==> config.mk <==
export PLATFORM = asap7
export DESIGN_NAME = dmem_arbiter
export DESIGN_NICKNAME = d
export VERILOG_FILES = /design/src/rtl/dmem_arbiter.sv
export SDC_FILE = /design/constraint.sdc
export NUM_CORES = 1
export LEC_CHECK = 0
export BUFFER_PORTS_ARGS = -buffer_cell BUFx2_ASAP7_75t_R
export CAP_MARGIN = 10
export CORE_MARGIN = 1.2
export CORE_UTILIZATION = 45
export CORNER = TC
export CTS_CLUSTER_SIZE = 20
export DETAILED_ROUTE_END_ITERATION = 8
export GPL_TIMING_DRIVEN = 0
export PLACE_DENSITY = 0.81
export SLEW_MARGIN = 20
export SYNTH_ARGS = -nofsm -noshare
export SYNTH_HDL_FRONTEND = slang
export SYNTH_SLANG_ARGS = --single-unit
==> constraint.sdc <==
# times in ps, capacitances in fF
create_clock -name CLK -period 760 [get_ports CLK]
set_clock_uncertainty 20 [all_clocks]
set_input_delay 38 -clock CLK [delete_from_list [all_inputs] [get_ports CLK]]
set_output_delay 38 -clock CLK [all_outputs]
set_load 2 [all_outputs]
==> src/rtl/dmem_arbiter.sv <==
// dmem_arbiter: round-robin data-memory arbiter (core vs host) with hold limit.
// Define DMEM_ARB_HOST_PRIO_EN to give the host fixed priority instead.
module dmem_arbiter #(
    parameter int AW       = 8,
    parameter int DW       = 8,
    parameter int MAX_HOLD = 4
) (
    input  logic          CLK,
    input  logic          reset_n,
    input  logic          core_req,
    input  logic          core_we,
    input  logic [AW-1:0] core_addr,
    input  logic [DW-1:0] core_wdata,
    output logic          core_gnt,
    output logic          core_rvalid,
    output logic [DW-1:0] core_rdata,
    output logic          core_stall,
    input  logic          host_req,
    input  logic          host_we,
    input  logic [AW-1:0] host_addr,
    input  logic [DW-1:0] host_wdata,
    output logic          host_gnt,
    output logic          host_rvalid,
    output logic [DW-1:0] host_rdata,
    output logic [AW-1:0] mem_addr,
    output logic          mem_we,
    output logic [DW-1:0] mem_wdata,
    input  logic [DW-1:0] mem_rdata
);

    localparam int HW = (MAX_HOLD > 1) ? $clog2(MAX_HOLD) : 1;
    localparam logic [HW-1:0] HOLD_LIM = HW'(MAX_HOLD - 1);

    typedef enum logic [1:0] {
        IDLE,
        CORE,
        HOST
    } state_t;

    state_t        state, state_nxt;
    logic          last_host, last_host_nxt;
    logic [HW-1:0] hold_cnt, hold_nxt;
    logic          sel_core, sel_host;
    logic          core_rd, host_rd;

    always_ff @(posedge CLK) begin
        if (!reset_n) begin
            state     <= IDLE;
            last_host <= 1'b1;
            hold_cnt  <= '0;
        end else begin
            state     <= state_nxt;
            last_host <= last_host_nxt;
            hold_cnt  <= hold_nxt;
        end
    end

    always_comb begin
        sel_core = 1'b0;
        sel_host = 1'b0;
`ifdef DMEM_ARB_HOST_PRIO_EN
        sel_host = host_req;
        sel_core = core_req & ~host_req;
`else
        unique case (state)
            CORE: begin
                if (core_req && (!host_req || hold_cnt < HOLD_LIM))
                    sel_core = 1'b1;
                else
                    sel_host = host_req;
            end
            HOST: begin
                if (host_req && (!core_req || hold_cnt < HOLD_LIM))
                    sel_host = 1'b1;
                else
                    sel_core = core_req;
            end
            default: begin
                if (core_req && host_req) begin
                    sel_core = last_host;
                    sel_host = ~last_host;
                end else begin
                    sel_core = core_req;
                    sel_host = host_req;
                end
            end
        endcase
`endif
        state_nxt = sel_core ? CORE : (sel_host ? HOST : IDLE);
        last_host_nxt = sel_host ? 1'b1 : (sel_core ? 1'b0 : last_host);
        hold_nxt = '0;
`ifndef DMEM_ARB_HOST_PRIO_EN
        // Counter tracks repeat grants; it saturates so a late waiter still
        // gets through once the owner has used up its window.
        if ((sel_core && state == CORE) || (sel_host && state == HOST))
            hold_nxt = (hold_cnt == HOLD_LIM) ? hold_cnt : hold_cnt + HW'(1);
`endif
    end

    always_comb begin
        mem_addr  = '0;
        mem_we    = 1'b0;
        mem_wdata = '0;
        if (sel_core) begin
            mem_addr  = core_addr;
            mem_we    = core_we;
            mem_wdata = core_wdata;
        end else if (sel_host) begin
            mem_addr  = host_addr;
            mem_we    = host_we;
            mem_wdata = host_wdata;
        end
    end

    assign core_gnt   = sel_core;
    assign host_gnt   = sel_host;
    assign core_stall = core_req & ~sel_core;
    assign core_rd    = sel_core & ~core_we;
    assign host_rd    = sel_host & ~host_we;

    always_ff @(posedge CLK) begin
        if (!reset_n) begin
            core_rvalid <= 1'b0;
            host_rvalid <= 1'b0;
            core_rdata  <= '0;
            host_rdata  <= '0;
        end else begin
            core_rvalid <= core_rd;
            host_rvalid <= host_rd;
            if (core_rd)
                core_rdata <= mem_rdata;
            if (host_rd)
                host_rdata <= mem_rdata;
        end
    end

endmodule
==> results.json, run 1 <==
{
  "syn_nets": 187,
  "holdCritPathClass": "input pin to flop",
  "multi_input_area_um2": 8.252,
  "final-seq-area_um2": 6.707,
  "use_m2_pct": 17.12,
  "pre_cts_slack_ps": 426.8,
  "worstSkewPairLatency_ps": 51,
  "internal_power_mw": 0.07253,
  "leakage_nw": 22.66,
  "num_rows": 22,
  "power_density_nw_per_um2": 3826,
  "power_frac_seq_pct": 40.1,
  "synth_seq_area_share_pct": 39.32,
  "slowest_stage": "DFFHQNx1",
  "fin_total_pwr_mw": 0.09945,
  "grt_util_m4_pct": 4.575,
  "endpoint": "mem_wdata[6]",
  "use_m3_pct": 14.04,
  "layout-drive-gt1-share_pct": 57.26,
  "htreeDepth": 1,
  "cp_common_cell": "BUFx3",
  "post_drt_wl_per_cell_um": 1.684,
  "wl_um": 480,
  "hold_violations": 0,
  "critPathMaxFanout": 10,
  "switching_share_pct": 27.05,
  "die_h_um": 8.556,
  "cpPeakStageDelay_ps": 79,
  "grt-ovfl-total": 0,
  "ff2ff_path_depth": 6,
  "max_freq_mhz": 2515,
  "dpl.hpwl_um": 390.2,
  "grt_max_degree": 15,
  "port_buffers": 83,
  "die_area_um2": 73.21,
  "vias": 1763,
  "r2r-end": "core_rdata[0]",
  "combPwrFrac_pct": 30.7,
  "ys_ff_latch": 23,
  "synth_top_area_share_pct": 39.32,
  "relSlewSlack_pct": 82.01,
  "reg2reg_from": "state[1]",
  "grt_pass1_wl_um": 790,
  "cp.arrival_ps": 340,
  "tns_ps": 0,
  "cts-root-buf": "BUFx2",
  "cp_top_family": "simple AND/OR/NAND/NOR gates",
  "grt_busiest_layer": "M2",
  "drc": 0,
  "viasPerCell": 6.186,
  "yosys_warnings": 1,
  "yosys_most_used_dff": "DFFHQNx1",
  "rsz0062_at_grt": "no",
  "n_antenna_cell": 0,
  "cp.depth": 8,
  "synthTopCellsByArea": "DFFHQNx1 (39%), OA211x2 (12%), AO32x1 (12%), AO21x1 (9.7%), INVx1 (6.7%)",
  "fp.dieW_um": 8.556,
  "peakVddDrop_mv": 1.519,
  "maxSlewViolCount": 0,
  "netlist_instances": 141,
  "crit_buf_inv": 3,
  "nFillCells": 192,
  "synth.distinct_cells": 21,
  "cp.required_ps": 702,
  "drt_iter0_markers": 9,
  "netlist_area_um2": 17.06,
  "cts_num_sinks": 23,
  "syn_to_final_growth_pct": 52.39,
  "worst_pin_slew_ps": 57.57,
  "crit_path_start_kind": "flop",
  "detail-route-antenna-nets": 0,
  "grt_usage_pct": 8.095,
  "async_flop_share_pct": 0,
  "cts_tree": "done",
  "synth_top_cells_by_count": "INVx1 (26), DFFHQNx1 (23), AO21x1 (19)",
  "avgSynthCellArea_um2": 0.1210,
  "cts_resized": 0,
  "setup_slack_ps": 362.3,
  "fin_nets": 288,
  "max_cap_violations": 0,
  "path_clk_slew_ps": 45,
  "crit_chain": "NOR2x2, OR3x1, AO21x1, BUFx3, AND3x2, BUFx3, AO32x1, BUFx2",
  "pin_count": 84,
  "synth_top_area_cell": "DFFHQNx1",
  "cp-startpoint": "hold_cnt[0]",
  "reg2reg_slack_ps": 458,
  "grt_pass1_vias": 1718,
  "status": "finished, final reports clean",
  "critical_path_class": "flop to primary output",
  "end_kind": "primary output",
  "cts_buffers": 3,
  "p_clk_share_pct": 29.2,
  "fin_crit_sh_pct": 52.33,
  "fin_crit_ps": 397.7,
  "clockBufferDepth": 2,
  "core-area_um2": 36.25,
  "place_congestion": 0.5284,
  "final_util_pct": 71.72,
  "initial_core_util_pct": 47.06,
  "setup_viol": 0,
  "p_switching_mw": 0.02690,
  "first_pass_iters": 3,
  "synth.most_common_cell": "INVx1"
}
==> power by group through the flow <==
stage / clock, mW / combinational (mW) / sequential (mW)
6_report: 0.0291 / 0.0305 / 0.0399
5_1_grt: 0.0303 / 0.0322 / 0.0400
4_1_cts: 0.0291 / 0.0307 / 0.0399
3_5_place_dp: 0 / 0.0295 / 0.0415
3_3_place_gp: 0 / 0.0294 / 0.0415
2_1_floorplan: 0 / 0.0178 / 0.0414
==> registers in the layout, summed over array words and instances, names as in the netlist <==
| register | flops |
|---|---|
| core_rdata | 8 |
| core_rvalid | 1 |
| hold_cnt | 2 |
| host_rdata | 8 |
| host_rvalid | 1 |
| last_host | 1 |
| state | 2 |
==> cells by family after synthesis <==
kind of cell,after synthesis,synth area share [%]
buffers and inverters,38,12.31
flip-flops,23,39.32
XOR/XNOR,1,0.9402
AND/OR/NAND/NOR,23,12.48
AO/OA/AOI/OAI,56,34.96
==> worst min-delay path, cell delays in order <==
cell	delay (ps)
BUFx2	14
BUFx2	17
INVx1	8
AND2x2	19
==> cell usage in the layout (no fill, tap or decap) <==
cell / n
NOR2x2: 1
AOI21x1: 1
AND2x2: 4
AO21x1: 19
INVx1: 26
DFFHQNx1: 23
NOR2x1: 1
XOR2x2: 1
AND4x1: 1
BUFx6f: 1
BUFx24: 1
BUFx3: 2
OA21x2: 1
OR4x1: 2
AND3x2: 1
INVx2: 1
OR3x1: 4
OA211x2: 18
AO32x1: 17
BUFx2: 107
NAND2x1: 5
AND3x1: 4
==> stage by stage <==
step | std cells | instance area (um2) | hold slack (ps)
floorplan | 141 | 17.06 | 21.35
global placement | 268 | 24.39 | 44.96
detailed placement | 268 | 24.39 | 45.52
CTS | 285 | 26.00 | 4.411
global route | 285 | 26.00 | 3.936
finish | 285 | 26.00 | 5.088
==> cell type report <==
type	instances	share of cell area (%)
flip-flops and latches	23	25.80
inverters	27	4.599
repair buffers	96	26.92
multi-input cells	80	31.74
well taps	44	4.936
plain buffers	11	3.477
clock buffers	4	2.524
==> timing repair <==
item,4_1_cts,5_1_grt
setup buffers,0,0
hold buffers,13,0
endpoints found under the hold margin,20,0
==> worst min-delay path by stage <==
stage | startpoint | to | slack, ps | depth (start not counted)
2_1_floorplan | reset_n | state[0] | 21 | 1
3_3_place_gp | reset_n | state[0] | 45 | 2
3_5_place_dp | reset_n | state[0] | 46 | 2
4_1_cts | core_we | core_rvalid | 4 | 4
5_1_grt | core_we | core_rvalid | 4 | 4
6_report | core_we | core_rvalid | 5 | 4
==> layer usage <==
metal | routed length, um | part of all wire, %
M2 | 175 | 36
M3 | 197 | 41
M4 | 65 | 14
M5 | 41 | 8.5
M6 | 0 | 0
M7 | 0 | 0
Power figures use the tool's default switching activity.
==> run 2: changes to the inputs <==
--- a/config.mk
+++ b/config.mk
@@ -8,12 +8,12 @@
 export BUFFER_PORTS_ARGS = -buffer_cell BUFx2_ASAP7_75t_R
 export CAP_MARGIN = 10
 export CORE_MARGIN = 1.2
-export CORE_UTILIZATION = 45
+export CORE_UTILIZATION = 44
 export CORNER = TC
 export CTS_CLUSTER_SIZE = 20
 export DETAILED_ROUTE_END_ITERATION = 8
 export GPL_TIMING_DRIVEN = 0
-export PLACE_DENSITY = 0.81
+export PLACE_DENSITY = 0.8
 export SLEW_MARGIN = 20
 export SYNTH_ARGS = -nofsm -noshare
 export SYNTH_HDL_FRONTEND = slang
==> constraint.sdc (replaced) <==
# times in ps, capacitances in fF
create_clock -name CLK -period 405 [get_ports CLK]
set_clock_uncertainty 20 [all_clocks]
set_input_delay 20.25 -clock CLK [delete_from_list [all_inputs] [get_ports CLK]]
set_output_delay 20.25 -clock CLK [all_outputs]
set_load 2 [all_outputs]
==> run 2 against run 1 <==
  * Sequential share of layout area down 0.62 points
  * Setup slack worse by 330 ps
  * Global-route usage up 0.57 points
  * First-iteration DRC count increased to 3.4 times the previous value
  * Utilization grew 1.1 points
  * Register-to-register slack worse by 350 ps
  * Flip-flop and latch count did not move
  * Die area is 1.6% higher
  * Final cell count is 4.2% higher
  * Total power increased by 74%
  * Via count grew 7.7%
==> results.json, run 2 (same netlist as run 1, synthesis figures left out) <==
{
  "htreeDepth": 1,
  "drc": 0,
  "path_clk_slew_ps": 41,
  "hold_violations": 0,
  "setup_viol": 0,
  "layout-drive-gt1-share_pct": 59.29,
  "final_cell_mix": "BUFx2 (119), INVx1 (26), DFFHQNx1 (23), AO21x1 (19), OA211x2 (18)",
  "grt_max_degree": 14,
  "crit_path_start_kind": "flop",
  "port_buffers": 83,
  "place_congestion": 0.5330,
  "fin_crit_sh_pct": 93.25,
  "pin_count": 84,
  "cts_num_sinks": 23,
  "largestRegisters": "core_rdata: 8 flops, host_rdata: 8 flops",
  "cp.arrival_ps": 337,
  "nFillCells": 197,
  "fin_nets": 300,
  "dpl.hpwl_um": 419,
  "vias": 1898,
  "cts_resized": 0,
  "clockBufferDepth": 2,
  "drt_iter0_markers": 31,
  "fin_crit_ps": 377.7,
  "tns_ps": 0,
  "maxSlewViolCount": 0,
  "initial_core_util_pct": 46.65,
  "cts_buffers": 3,
  "viasPerCell": 6.391,
  "n_antenna_cell": 0,
  "wl_um": 534,
  "syn_to_final_growth_pct": 56.15,
  "num_rows": 22,
  "combPwrFrac_pct": 34.5,
  "cts_tree": "done",
  "peakVddDrop_mv": 1.847,
  "max_cap_violations": 0,
  "core-area_um2": 36.57,
  "rsz0062_at_grt": "no",
  "relSlewSlack_pct": 81.21,
  "worst_pin_slew_ps": 60.11,
  "grt_pass1_wl_um": 850,
  "critPathMaxFanout": 10,
  "cp.required_ps": 365,
  "post_drt_wl_per_cell_um": 1.798,
  "fp.dieW_um": 8.626,
  "grt-ovfl-total": 0,
  "p_switching_mw": 0.05002,
  "status": "finished, final reports clean",
  "worstSkewPairLatency_ps": 48,
  "holdCritPathClass": "input pin to flop",
  "internal_power_mw": 0.1235,
  "final_common_cell": "BUFx2",
  "die_area_um2": 74.41,
  "max_freq_mhz": 2648,
  "leakage_nw": 23.12,
  "final_util_pct": 72.85,
  "grt_pass1_vias": 1881,
  "die_h_um": 8.626,
  "grt_usage_pct": 8.668,
  "critical_path_class": "flop to primary output",
  "switching_share_pct": 28.82,
  "first_pass_iters": 4,
  "power_frac_seq_pct": 43.1,
  "detail-route-antenna-nets": 0,
  "p_clk_share_pct": 22.4,
  "cts-root-buf": "BUFx2",
  "power_density_nw_per_um2": 6515,
  "end_kind": "primary output"
}
==> run 2: cell types whose count changed in the layout (fill, tap and decap cells not counted) <==
cell,delta
BUFx10,+1
BUFx2,+12
BUFx24,-1
==> run 2: final cells by class <==
cell class	count	area (um2)	area share, %
buffer	11	0.9040	3.394
clock buffer	4	0.4228	1.587
inverter	27	1.196	4.488
multi-input combinational	80	8.252	30.98
sequential	23	6.707	25.18
tap	44	1.283	4.817
timing repair buffer	108	7.873	29.56
==> run 2: worst max-delay path, stage by stage, from the launching register on <==
cell	delay (ps)
DFFHQNx1	79
NOR2x2	24
OR3x1	32
AO21x1	21
BUFx3	26
AND3x2	26
BUFx3	25
AO32x1	33
BUFx2	23
==> run 2: metrics by stage <==
step           instances  power (mW)  worst slack [ps]  instance area (um2)  hold slack, ps
6_report             297      0.1735             27.34                26.64           1.137
5_1_grt              297      0.1786             13.86                26.64           1.851
4_1_cts              297      0.1735             28.80                26.64           2.158
3_5_place_dp         268      0.1335             89.78                24.39           28.03
3_3_place_gp         268      0.1325             92.87                24.39           26.90
2_1_floorplan        141      0.1110             119.7                17.06           3.596
==> run 2: path summary, 6_finish.rpt <==
| check | startpoint | cells after the start | slack (ps) | to |
|---|---|---|---|---|
| worst min register to register | last_host | 2 | 64 | last_host |
| worst min-delay path | core_we | 5 | 1 | core_rvalid |
| worst max register to register | state[0] | 6 | 107 | host_rdata[0] |
| worst max-delay path | hold_cnt[0] | 8 | 27 | mem_wdata[3] |
==> run 2: routing by layer <==
| layer | GRT usage, % | vias up | routed length (um) |
|---|---|---|---|
| M1 | - | 731 | - |
| M2 | 15.07 | 927 | 159 |
| M3 | 18.36 | 159 | 256 |
| M4 | 2.649 | 81 | 47 |
| M5 | 6.246 | 0 | 71 |
| M6 | 0 | 0 | 0 |
| M7 | 0 | - | 0 |
==> run 2: timing repair <==
item | CTS | global route
setup buffers | 0 | 0
endpoints found under the hold margin | 20 | 0
hold buffers | 25 | 0
==> run 2: power by group through the flow <==
| stage | Sequential [mW] | Clock (mW) | Combinational (mW) |
|---|---|---|---|
| 5_1_grt | 0.0752 | 0.0408 | 0.0627 |
| 6_report | 0.0749 | 0.0388 | 0.0599 |
| 3_5_place_dp | 0.0779 | 0 | 0.0556 |
| 2_1_floorplan | 0.0776 | 0 | 0.0333 |
| 3_3_place_gp | 0.0778 | 0 | 0.0547 |
| 4_1_cts | 0.0749 | 0.0387 | 0.0598 |
==> run 3: changes to the inputs <==
--- a/config.mk
+++ b/config.mk
@@ -8,12 +8,12 @@
 export BUFFER_PORTS_ARGS = -buffer_cell BUFx2_ASAP7_75t_R
 export CAP_MARGIN = 10
 export CORE_MARGIN = 1.2
-export CORE_UTILIZATION = 44
+export CORE_UTILIZATION = 45
 export CORNER = TC
 export CTS_CLUSTER_SIZE = 20
 export DETAILED_ROUTE_END_ITERATION = 8
 export GPL_TIMING_DRIVEN = 0
-export PLACE_DENSITY = 0.8
+export PLACE_DENSITY = 0.82
 export SLEW_MARGIN = 20
 export SYNTH_ARGS = -nofsm -noshare
 export SYNTH_HDL_FRONTEND = slang
==> constraint.sdc (replaced) <==
# times in ps, capacitances in fF
create_clock -name CLK -period 490 [get_ports CLK]
set_clock_uncertainty 20 [all_clocks]
set_input_delay 24.5 -clock CLK [delete_from_list [all_inputs] [get_ports CLK]]
set_output_delay 24.5 -clock CLK [all_outputs]
set_load 2 [all_outputs]
==> run 3 against run 2 <==
  * Sequential share of layout area decreased by 0.069 points
  * Die area decreased by 1.6%
  * Sequential power is 17% lower
  * Clock power decreased by 18%
  * Critical endpoint is now mem_wdata[0]
==> results.json, run 3 (same netlist as run 1, synthesis figures left out) <==
{
  "r2r-end": "core_rdata[3]",
  "cpPeakStageDelay_ps": 78,
  "post_drt_wl_per_cell_um": 1.644,
  "leakage_nw": 23.14,
  "core-area_um2": 36.25,
  "viasPerCell": 6.171,
  "max_cap_violations": 0,
  "crit_chain": "NOR2x2, OR3x1, AO21x1, BUFx3, AND3x2, BUFx3, AO32x1, BUFx2",
  "hold-worst-slack_ps": 1.088,
  "cp.arrival_ps": 337,
  "crit_path_start_kind": "flop",
  "fin_crit_sh_pct": 77.95,
  "vias": 1839,
  "cts_num_sinks": 23,
  "die_h_um": 8.556,
  "grt-ovfl-total": 0,
  "critPathMaxFanout": 10,
  "fin_total_pwr_mw": 0.1429,
  "cts_resized": 0,
  "initial_core_util_pct": 47.06,
  "cp.depth": 8,
  "syn_to_final_growth_pct": 56.58,
  "first_pass_iters": 4,
  "worstSkewPairLatency_ps": 49,
  "detail-route-antenna-nets": 0,
  "endpoint": "mem_wdata[0]",
  "drt_iter0_markers": 31,
  "cp.required_ps": 446,
  "grt_pass1_wl_um": 782,
  "clockBufferDepth": 2,
  "cts_buffers": 3,
  "wl_um": 490,
  "grt_pass1_vias": 1771,
  "cts-root-buf": "BUFx2",
  "final_cell_area_um2": 26.71,
  "worst_pin_slew_ps": 57.41,
  "post_cts.repair.setup_buffers": 0,
  "dpl.hpwl_um": 380.9,
  "reg2reg_slack_ps": 192,
  "setup_viol": 0,
  "power_density_nw_per_um2": 5351,
  "wl_m2_um": 173,
  "grt_usage_pct": 7.862,
  "ff2ff_path_depth": 6,
  "critical_path_class": "flop to primary output",
  "cp-startpoint": "hold_cnt[0]",
  "hold_violations": 0,
  "drc": 0,
  "end_kind": "primary output",
  "relSlewSlack_pct": 82.06,
  "cp_top_family": "simple AND/OR/NAND/NOR gates",
  "peakVddDrop_mv": 1.670,
  "n_antenna_cell": 0,
  "holdCritPathClass": "input pin to flop",
  "crit_buf_inv": 3,
  "wl_m4_um": 62,
  "htreeDepth": 1,
  "final_common_cell": "BUFx2",
  "layout-drive-gt1-share_pct": 59.45,
  "path_clk_slew_ps": 39,
  "cts_tree": "done",
  "num_rows": 22,
  "rsz0062_at_grt": "no",
  "place_congestion": 0.5163,
  "largestRegisters": "core_rdata: 8 flops, host_rdata: 8 flops",
  "grt_max_degree": 14,
  "pin_count": 84,
  "status": "finished, final reports clean",
  "fp.dieW_um": 8.556,
  "reg2reg_from": "state[1]",
  "port_buffers": 83,
  "cp_common_cell": "BUFx3",
  "wl_m3_um": 218,
  "post_dp_cell_area_um2": 24.39,
  "fin_crit_ps": 382.0,
  "tns_ps": 0,
  "slowest_stage": "DFFHQNx1",
  "final_cell_mix": "BUFx2 (120), INVx1 (26), DFFHQNx1 (23), AO21x1 (19), OA211x2 (18)",
  "max_freq_mhz": 2618,
  "maxSlewViolCount": 0,
  "die_area_um2": 73.21,
  "fin_nets": 301
}
## run 3: cell types whose count changed in the layout (fill, tap and decap cells not counted), sizes merged
cell  delta
BUF      +1
## run 3: worst min path at each step
stage                 startpoint  slack, ps  cells after the start             to
floorplan                reset_n          8                      1       state[0]
global placement         host_we         31                      3    host_rvalid
detailed placement       host_we         32                      3    host_rvalid
CTS                 mem_rdata[5]        0.4                      3  core_rdata[5]
global route             reset_n          1                      4      last_host
finish                   reset_n          1                      4      last_host
## run 3: worst min-delay path, delay by kind of cell
family,cells,cell delay (ps)
buffers and inverters,3,39
and+or+nand+nor,1,25
## run 3: power by group
group	switching, mW	total, mW	internal (mW)
Sequential	0.00182	0.0619	0.0600
Clock	0.0171	0.0320	0.0149
Combinational	0.0218	0.0491	0.0273
Total	0.0407	0.143	0.102
## run 3: layout make-up
type                       count  area [um2]
fill                         200       9.535
tap                           44       1.283
multi-input combinational     80       8.252
timing repair buffer         109       7.946
sequential                    23       6.707
clock buffer                   4      0.4228
buffer                        11      0.9040
inverter                      27       1.196
## run 3: timing repair
action	CTS	global route
setup endpoints to repair	0	0
hold buffers	23	3
endpoints found under the hold margin	20	3
## run 3: stage by stage
| step | utilization, % | setup slack [ps] | cells |
|---|---|---|---|
| floorplan | - | 200.5 | 141 |
| global placement | 67.30 | 171.6 | 268 |
| detailed placement | 67.30 | 171.7 | 268 |
| CTS | 73.09 | 111.2 | 295 |
| global route | 73.69 | 96.95 | 298 |
| finish | 73.69 | 108.0 | 298 |
## run 3: metal layers
metal	part of all wire, %	vias to the layer above	track usage (%)
M7	0	-	0
M2	35	894	15.38
M6	0	0	0
M5	7.3	0	3.630
M1	-	733	-
M3	44	163	14.67
M4	13	49	4.956
